$ cat src/rtl/mult_pkg.sv
// Shared types and helpers for the sequential array multiplier.
package mult_pkg;

  typedef enum logic [1:0] {
    IDLE = 2'd0,
    BUSY = 2'd1,
    DONE = 2'd2
  } state_e;

  localparam int DEFAULT_WIDTH = 8;

  // Bits needed to index every multiplier bit; never less than one.
  function automatic int cnt_width(input int width);
    return (width <= 2) ? 1 : $clog2(width);
  endfunction

endpackage

$ cat src/rtl/pp_row_adder.sv
// One partial-product row: gates the multiplicand with the current
// multiplier bit and adds (or subtracts) it to the upper accumulator slice
// through a WIDTH+1-bit ripple chain.

module full_adder (
  input  logic a_i,
  input  logic b_i,
  input  logic c_i,
  output logic s_o,
  output logic c_o
);
  assign s_o = a_i ^ b_i ^ c_i;
  assign c_o = (a_i & b_i) | (a_i & c_i) | (b_i & c_i);
endmodule

module pp_row_adder #(
  parameter int WIDTH = 8
) (
  input  logic [WIDTH:0] acc_hi_i,  // upper accumulator slice, extended by one bit
  input  logic [WIDTH:0] row_i,     // multiplicand, extended by one bit
  input  logic           row_en_i,  // current multiplier bit
  input  logic           sub_i,     // subtract the row instead of adding it
  output logic [WIDTH:0] sum_o
);

  logic [WIDTH:0] gated;
  logic [WIDTH:0] operand;
  logic [WIDTH:0] carry;

  // Subtraction is two's complement: invert the gated row and inject a carry.
  always_comb begin
    gated   = row_en_i ? row_i : '0;
    operand = sub_i ? ~gated : gated;
  end

  assign carry[0] = sub_i;

  for (genvar i = 0; i < WIDTH; i++) begin : g_cell
    full_adder u_fa (
      .a_i (acc_hi_i[i]),
      .b_i (operand[i]),
      .c_i (carry[i]),
      .s_o (sum_o[i]),
      .c_o (carry[i+1])
    );
  end

  // The top cell's carry-out can never be significant, so only its sum is formed.
  assign sum_o[WIDTH] = acc_hi_i[WIDTH] ^ operand[WIDTH] ^ carry[WIDTH];

endmodule

$ cat src/rtl/seq_array_multiplier.sv
// Sequential shift-and-add multiplier: one partial-product row per clock,
// valid/ready on both sides, fixed latency of WIDTH cycles.
// Define MULT_SIGNED_EN for a two's-complement build (last row subtracts).
// The accumulator shifts right one bit per row so that a single WIDTH+1-bit
// row adder always works on the upper slice; after WIDTH rows it holds a*b.

module seq_array_multiplier
  import mult_pkg::*;
#(
  parameter int WIDTH = DEFAULT_WIDTH
) (
  input  logic                 clk,
  input  logic                 rst,
  input  logic                 in_valid,
  output logic                 in_ready,
  input  logic [WIDTH-1:0]     a,
  input  logic [WIDTH-1:0]     b,
  output logic                 out_valid,
  input  logic                 out_ready,
  output logic [2*WIDTH-1:0]   z
);

  localparam int CW = cnt_width(WIDTH);

  state_e               state_q, state_d;
  logic [CW-1:0]        cnt_q, cnt_d;
  logic [WIDTH-1:0]     mcand_q, mcand_d;
  logic [WIDTH-1:0]     mplier_q, mplier_d;
  logic [2*WIDTH-1:0]   acc_q, acc_d;
  logic [2*WIDTH-1:0]   z_q, z_d;

  logic                 last_row;
  logic                 acc_ext;
  logic                 row_ext;
  logic                 row_sub;
  logic [WIDTH:0]       row_sum;
  logic [2*WIDTH-1:0]   acc_shift;

  assign last_row = (cnt_q == CW'(WIDTH - 1));

`ifdef MULT_SIGNED_EN
  assign acc_ext = acc_q[2*WIDTH-1];
  assign row_ext = mcand_q[WIDTH-1];
  assign row_sub = last_row;
`else
  assign acc_ext = 1'b0;
  assign row_ext = 1'b0;
  assign row_sub = 1'b0;
`endif

  pp_row_adder #(.WIDTH(WIDTH)) u_row (
    .acc_hi_i ({acc_ext, acc_q[2*WIDTH-1:WIDTH]}),
    .row_i    ({row_ext, mcand_q}),
    .row_en_i (mplier_q[cnt_q]),
    .sub_i    (row_sub),
    .sum_o    (row_sum)
  );

  assign acc_shift = {row_sum, acc_q[WIDTH-1:1]};

  assign in_ready  = (state_q == IDLE) || ((state_q == DONE) && out_ready);
  assign out_valid = (state_q == DONE);
  assign z         = z_q;

  // Next-state, datapath updates and operand capture.
  always_comb begin
    // NOTE: every signal gets its hold value first so no path leaves it unassigned (no latch).
    state_d  = state_q;
    cnt_d    = cnt_q;
    mcand_d  = mcand_q;
    mplier_d = mplier_q;
    acc_d    = acc_q;
    z_d      = z_q;

    case (state_q)
      IDLE: ;
      BUSY: begin
        acc_d = acc_shift;
        cnt_d = cnt_q + CW'(1);
        if (last_row) begin
          z_d     = acc_shift;
          state_d = DONE;
        end
      end
      DONE: begin
        if (out_ready) state_d = IDLE;
      end
      default: state_d = IDLE;
    endcase

    // Accepting overrides the DONE->IDLE hand-off so both happen on one edge.
    if (in_valid && in_ready) begin
      mcand_d  = a;
      mplier_d = b;
      acc_d    = '0;
      cnt_d    = '0;
      state_d  = BUSY;
    end
  end

  // Control and result registers with synchronous reset.
  always_ff @(posedge clk) begin
    // NOTE: non-blocking assignments so every register samples pre-edge values.
    if (rst) begin
      state_q <= IDLE;
      cnt_q   <= '0;
      acc_q   <= '0;
      z_q     <= '0;
    end else begin
      state_q <= state_d;
      cnt_q   <= cnt_d;
      acc_q   <= acc_d;
      z_q     <= z_d;
    end
  end

  // Operand registers; loaded on every accept before they are read.
  always_ff @(posedge clk) begin
    // NOTE: no reset here, since the FSM never reads these outside BUSY.
    mcand_q  <= mcand_d;
    mplier_q <= mplier_d;
  end

endmodule

$ cat config.mk
export PLATFORM = asap7
export DESIGN_NAME = seq_array_multiplier
export DESIGN_NICKNAME = d
export VERILOG_FILES = /design/src/rtl/mult_pkg.sv /design/src/rtl/pp_row_adder.sv /design/src/rtl/seq_array_multiplier.sv
export SDC_FILE = /design/constraint.sdc
export NUM_CORES = 1
export LEC_CHECK = 0
export BUFFER_PORTS_ARGS = -buffer_cell BUFx2_ASAP7_75t_R
export CAP_MARGIN = 20
export CORE_ASPECT_RATIO = 1.75
export CORE_MARGIN = 0.75
export CORE_UTILIZATION = 45
export CORNER = WC
export DETAILED_ROUTE_END_ITERATION = 10
export HOLD_SLACK_MARGIN = 2.0
export PLACE_DENSITY_LB_ADDON = 0.12
export SYNTH_ARGS = -nofsm -noshare
export SYNTH_HDL_FRONTEND = slang
export SYNTH_SLANG_ARGS = --single-unit
$ cat constraint.sdc
# times in ps, capacitances in fF
create_clock -name clk -period 2140 [get_ports clk]
set_clock_uncertainty 5 [all_clocks]
set_input_delay 107 -clock clk [delete_from_list [all_inputs] [get_ports clk]]
set_output_delay 107 -clock clk [all_outputs]
set_load 3 [all_outputs]
==> results of run 1 <==
sequential cells by signal (all words and copies together) (netlist names):
name      cells
acc_q        15
cnt_q         3
mcand_q       8
mplier_q      8
state_q       2
z            16
through the flow:
step,power (µW),instances,setup slack [ps],instance area [µm²],hold slack [ps]
finish,45.1,381,1149,38.8,43.5
global route,46.7,381,1080,38.8,37.8
CTS,45.5,381,1138,38.8,42.6
detailed placement,34.7,373,1142,38.0,102
global placement,34.7,373,1166,38.0,103
floorplan,34.1,294,1182,36.2,98.4
layout by cell type (no fill, tap or decap):
master    netlist  final
NAND2x2         1      1
BUFx4           0      5
AO211x2         1      1
OR3x1           1      1
AND3x1          6      6
NAND2x1        30     30
OA211x2        34     34
INVx2           1      1
BUFx4f          0      1
XNOR2x2         1      1
INVx1          45     45
AND2x2          3      3
NOR2x1         29     29
AND4x1          5      5
OR3x2           2      2
FAx1            7      7
AO21x1         24     24
BUFx2          39     40
AND4x2          1      1
OA21x2          1      1
AOI21x1         2      2
OR4x1           3      3
DFFHQNx1       52     52
critical path, stage by stage, from the launching register on:
cell and delay (ps):
DFFHQNx1 144, NAND2x1 25, OA211x2 56, OR3x2 70
NAND2x2 50, NOR2x1 34, FAx1 35, INVx1 30
FAx1 38, INVx1 30, FAx1 38, INVx1 29
FAx1 37, INVx1 30, FAx1 38, INVx1 30
FAx1 38, INVx1 30, FAx1 103, NAND2x1 36
OA211x2 43
cell type report:
class	instances	area [µm²]	area share
Multi-Input combinational cell	151	15.5	0.401
Sequential cell	52	15.2	0.391
Inverter	46	2.03	0.0523
Clock buffer	8	0.773	0.0199
Tap cell	86	2.51	0.0647
Timing Repair Buffer	38	2.77	0.0714
power by group through the flow:
stage	Combinational [µW]	Clock (µW)	Sequential, µW
6_report	7.81	11.4	25.9
5_1_grt	8.37	12.4	26.0
4_1_cts	7.91	11.7	25.9
3_5_place_dp	7.89	0	26.8
3_3_place_gp	7.84	0	26.9
2_1_floorplan	7.49	0	26.6
logic make-up after synthesis:
family	share of synthesized area
buffers and inverters	0.151
flip-flops	0.419
adder cells (fa/ha/maj)	0.0395
XOR/XNOR	0.00444
AO/OA/AOI/OAI	0.183
AND/OR/NAND/NOR	0.202
layer usage:
metal,vias to the layer above,global-route usage
M3,74,0.124
M6,0,0
M2,1100,0.125
M4,19,0.0244
M5,0,0.0253
M1,900,-
M7,-,0
path summary, 6_finish.rpt:
kind | cells after the start | endpoint | startpoint | slack [ps]
setup / recovery | 20 | z[14] | cnt_q[0] | 1149
hold / removal | 2 | mcand_q[7] | a[7] | 43
setup reg to reg | 20 | z[14] | cnt_q[0] | 1149
hold reg to reg | 2 | mplier_q[1] | mplier_q[1] | 102
==> summary.txt, run 1 <==
Outcome
  – Status: finished, final reports clean

Power and ir drop
  – Maximum vdd drop: about 360 µV
  – Pwr/cell area: ~1200 nW/µm²
  – Internal cell power: between 30 and 40 µW
  – Register share of total power: 0.574
  – Clock share of power: 0.253
  – Static Leak: approximately 0.45 µW
  – Logic pwr share: 0.173
  – Sw Ratio: 0.265
  – Switching pwr: about 12 µW

Synth
  – Mapped Cells: approximately 290
  – Synth warnings: 1
  – Register area share after synthesis: 0.419
  – Asr flop ratio synth: 0
  – Synth Register Bits: 52
  – Cell taking the most area after synthesis: DFFHQNx1
  – Post-Syn Area per Cell: roughly 0.12 µm²
  – Synth unique cells: 23
  – Synth top area cells: DFFHQNx1, OA211x2, BUFx2
  – Count leader, synth: DFFHQNx1
  – Mapped Area: approximately 36 µm²
  – Synth Net Count: 321
  – Share of the synthesized area in the top cell type: 0.419
  – Commonest cells in the synthesized netlist: DFFHQNx1, INVx1, BUFx2
  – Ys flop type: DFFHQNx1

Timing
  – RSZ-0062 raised after global routing: false
  – Fin crit period: about 1000 ps
  – Tcrit/Tclk final: 0.463
  – Worst Tran Pin Value: approximately 240 ps
  – Endpoints failing setup: 0
  – Slew headroom: 0.253
  – Final Hold Viols: 0
  – Slew Viols, Final: 0
  – Setup TNS Final: 0 ps
  – Fmax: roughly 1000 MHz

Drt
  – M2 wire length: 203 µm
  – M4 WL post-DR: between 20 and 30 µm
  – Vias/cell: between 5 and 6
  – Final wirelength: approximately 500 µm
  – Initial drt markers: 57
  – Drt wl/cell: 1.32 µm
  – M3 WL: about 250 µm
  – First-pass DRT Iterations: 3
  – ANT nets after route: 0
  – Top Metal Used: M5
  – Vias post-DR: between 2000 and 2500
  – DRC errors left: 0

Clock tree
  – CTS max path bufs: 2
  – TritonCTS buffer count: 5
  – Hold Buf Count CTS: 0
  – TritonCTS clock tree: built
  – Post-CTS sizing: 0
  – Clock Pin Slew Worst Setup and Hold Paths: 42 ps
  – Htree depth: 2
  – Clock latency on the worst-skew pair: ~85 ps
  – Clock tree sinks: 52
  – CTS Root Cell: BUFx4
  – Post-CTS setup buffers: 0

Global route
  – Grt ovf: 0
  – Largest net degree at the start of global routing: 36
  – GRT Overall Usage: 0.0612
  – Number of global-route vias before repair: between 2000 and 2500
  – Global-route wire length before repair: 862 µm

Floorplanning
  – Row Count: 43
  – Die span in x: just over 8 µm
  – Die ar.: 111 µm²
  – Initial Utilization: 0.461
  – Num ports: 38
  – Die H: approximately 13 µm
  – Core footprint: between 70 and 80 µm²

Place
  – Port Buf Inserts: 37
  – Detailed Place HPWL: ~360 µm
  – GP Congestion: between 0.4 and 0.5

Worst setup path
  – Startpoint Class: flop
  – Crit Path Category: reg2reg
  – Crit end category: flop
  – Req. time, crit path: around 2200 ps
  – Worst Path Arrival: roughly 1100 ps
  – Max FO, Critical Path: 12

Finish
  – Ratio of cells with drive above 1 in the final layout: 0.308
  – End-of-flow core utilization: 0.495
  – Diode count: 0
  – Layout area overhead: 7.26%
  – Nets@finish: about 320
  – Layout fillers: ~450

Run
  – # Max-Cap Violations: 0

Hold path
  – Worst hold path class: in2reg
Note: power is estimated with default switching activity, not from simulation.
==> run 2: changes to the inputs <==
clock period = 861 ps   (was 2140 ps; I/O delays follow)
==> summary.txt, run 2 (synthesis gave the netlist of run 1 again) <==
Worst setup path
  – Source of the worst register-to-register timing path: cnt_q[0]
  – Max FO, Critical Path: 5 (-7)
  – Startpoint Class: flop
  – Most used cell, CP: FAx1
  – Req. time, crit path: 920 ps (-1279 ps)
  – Reg2Reg Depth: 22 (+10%)
  – Slowest stage cell, crit path: DFFHQNx1
  – Crit end category: flop
  – Crit Path Category: reg2reg
  – CP max stage delay: 98 ps (-46 ps)
  – FF-to-FF End: z[14]
  – Worst Path Arrival: 948 ps (-102 ps)
  – Critical path, cell by cell: BUFx6f -> NAND2x1 -> OA211x2 -> OR3x2 -> NAND2x2 -> NOR2x1 -> FAx1 -> INVx1 -> FAx1 -> INVx1 -> FAx1 -> INVx1 -> FAx1 -> INVx1 -> FAx1 -> INVx1 -> FAx1 -> INVx1 -> FAx1 -> BUFx3 -> NAND2x1 -> OA211x2
  – FF-to-FF setup slack: -28 ps (-1177 ps)

Finish
  – Layout area overhead: 13.5%
  – Most common cell after layout, fill and taps aside: BUFx2
  – Commonest non-fill, non-tap cells in the layout: BUFx2, DFFHQNx1, INVx1
  – Layout fillers: 455 (+0.22%)
  – Nets@finish: 350 (+9.0%)
  – Fin area: 41.0 µm² (+5.8%)
  – Max reg flops: 16 (unchanged)
  – Ratio of cells with drive above 1 in the final layout: 0.370 (+0.0619)
  – Final Non-Filler Cells: 410 (+7.6%)
  – End-of-flow core utilization: 0.524 (+0.0288)
  – Diode count: 0 (unchanged)

Timing
  – Slew headroom: 0.329 (+0.0762)
  – Endpoints failing setup: 2 (+2)
  – Tcrit/Tclk final: 1.03 (+0.569)
  – Worst Tran Pin Value: 215 ps (-24.4 ps)
  – PnR worst setup slack: -28.0 ps (-1177 ps)
  – Slew Viols, Final: 0 (unchanged)
  – Fin crit period: 889 ps (-102 ps)
  – Final Hold Viols: 0 (unchanged)
  – Fmax: 1120 MHz (+11%)
  – RSZ-0062 raised after global routing: true
  – Setup TNS Final: -54.7 ps (-54.7 ps)

Drt
  – Final wirelength: 528 µm (+5.2%)
  – Drt wl/cell: 1.29 µm (-2.3%)
  – Vias/cell: 5.51 (+0.34%)
  – Initial drt markers: 31 (-46%)
  – ANT nets after route: 0 (unchanged)
  – First-pass DRT Iterations: 2 (-1)
  – DRC errors left: 0 (unchanged)
  – Vias post-DR: 2260 (+8.0%)

Power and ir drop
  – Register share of total power: 0.554 (-0.020)
  – Clock share of power: 0.253 (about the same)
  – Pwr/cell area: 2810 nW/µm² (+140%)
  – Static Leak: 0.482 µW (+7.8%)
  – Maximum vdd drop: 838 µV (+140%)
  – Switching pwr: 31.1 µW (+160%)
  – Internal cell power: 83.7 µW (+160%)
  – Logic pwr share: 0.193 (+0.020)
  – Sw Ratio: 0.270 (+0.00490)

Hold path
  – Hold endpoint: mcand_q[1]
  – Worst hold path class: in2reg
  – Hold Path Origin: a[1]
  – Worst hold path cell count: 3 (+1)

Outcome
  – Violated checks: negative setup slack
  – Status: finished with violations

Place
  – Port Buf Inserts: 37 (unchanged)
  – Area after DPL: 38.7 µm² (+1.7%)
  – Worst slack, placed: -46.2 ps (-1189 ps)
  – Placed cell count: 381 (+2.1%)
  – Detailed Place HPWL: 386 µm (+5.8%)
  – GP Congestion: 0.496 (-0.34%)

Floorplanning
  – Initial Utilization: 0.461 (unchanged)
  – Row Count: 43 (unchanged)
  – Die ar.: 111 µm² (unchanged)
  – Core footprint: 78.4 µm² (unchanged)
  – Die span in x: 8.28 µm (unchanged)
  – Num ports: 38 (unchanged)
  – Die H: 13.4 µm (unchanged)

Clock tree
  – CTS Root Cell: BUFx4
  – TritonCTS clock tree: built
  – TritonCTS buffer count: 5 (unchanged)
  – Clock tree sinks: 52 (unchanged)
  – Clock Pin Slew Worst Setup and Hold Paths: 41 ps (about the same)
  – Htree depth: 2 (unchanged)
  – Post-CTS sizing: 0 (unchanged)
  – CTS max path bufs: 2 (unchanged)
  – Clock latency on the worst-skew pair: 85 ps (about the same)

Global route
  – Grt ovf: 0 (unchanged)
  – Global-route wire length before repair: 908 µm (+5.3%)
  – Largest net degree at the start of global routing: 34 (-5.6%)
  – Number of global-route vias before repair: 2266 (+13%)
  – GRT Overall Usage: 0.0637 (+0.00244)

Run
  – # Max-Cap Violations: 0 (unchanged)
==> run 2: cell count changes in the layout (fill, tap and decap cells not counted) <==
cell,delta
BUFx4f,+1
BUFx2,+24
BUFx3,+2
BUFx6f,+1
INVx3,+1
==> run 2: worst max-delay path: cells and delay by family, from the launching register on <==
kind | cells | cell delay, ps
buffers and inverters | 8 | 240
flip-flops | 1 | 98
AND/OR/NAND/NOR | 5 | 137
AO/OA/AOI/OAI | 2 | 99
adder cells (fa/ha/maj) | 7 | 288
==> run 2: layout make-up <==
cell class | instances | area [µm²] | area share
multi-input cells | 151 | 15.5 | 0.379
inverters | 46 | 2.03 | 0.0494
clock inverters | 1 | 0.0729 | 0.00178
repair buffers | 67 | 4.99 | 0.121
clock buffers | 7 | 0.744 | 0.0181
well taps | 86 | 2.51 | 0.0611
flip-flops and latches | 52 | 15.2 | 0.369
==> run 2: worst max path at each step <==
stage,slack (ps),to,depth (start not counted),startpoint
after global routing,-79,z[14],22,cnt_q[0]
after floorplan,-80,acc_q[14],22,cnt_q[0]
final,-28,z[14],22,cnt_q[0]
after detailed placement,-46,z[14],21,cnt_q[0]
after global placement,-28,z[14],21,cnt_q[0]
after CTS,-25,z[14],22,cnt_q[0]
==> run 2: power groups by stage <==
stage / clock [µW] / sequential (µW) / combinational, µW
finish: 29.2 / 63.9 / 22.2
global route: 31.5 / 64.1 / 23.5
CTS: 30.1 / 63.9 / 22.0
detailed placement: 0 / 66.3 / 20.4
global placement: 0 / 66.3 / 20.3
floorplan: 0 / 66.0 / 18.2
==> run 2: metrics by stage <==
step | hold slack [ps] | power, µW
after global placement | 76.2 | 86.6
after CTS | 3.94 | 116
final | 6.27 | 115
after detailed placement | 76.5 | 86.7
after floorplan | 50.8 | 84.2
after global routing | 2.03 | 119
==> run 2: layer usage <==
layer / up-vias / wire, µm / GRT usage
M1: 959 / - / -
M3: 74 / 275 / 0.142
M6: 0 / 0 / 0
M7: - / 0 / 0
M5: 0 / 17 / 0.0234
M4: 22 / 30 / 0.0229
M2: 1205 / 204 / 0.118
==> run 2: what timing repair did <==
item | 4_1_cts | 5_1_grt
endpoints found under the setup margin | 2 | 4
hold endpoints to repair | 16 | 1
cloned | 1 | 0
setup buffers | 2 | 1
hold buffers | 16 | 1
pin swaps | 7 | 5
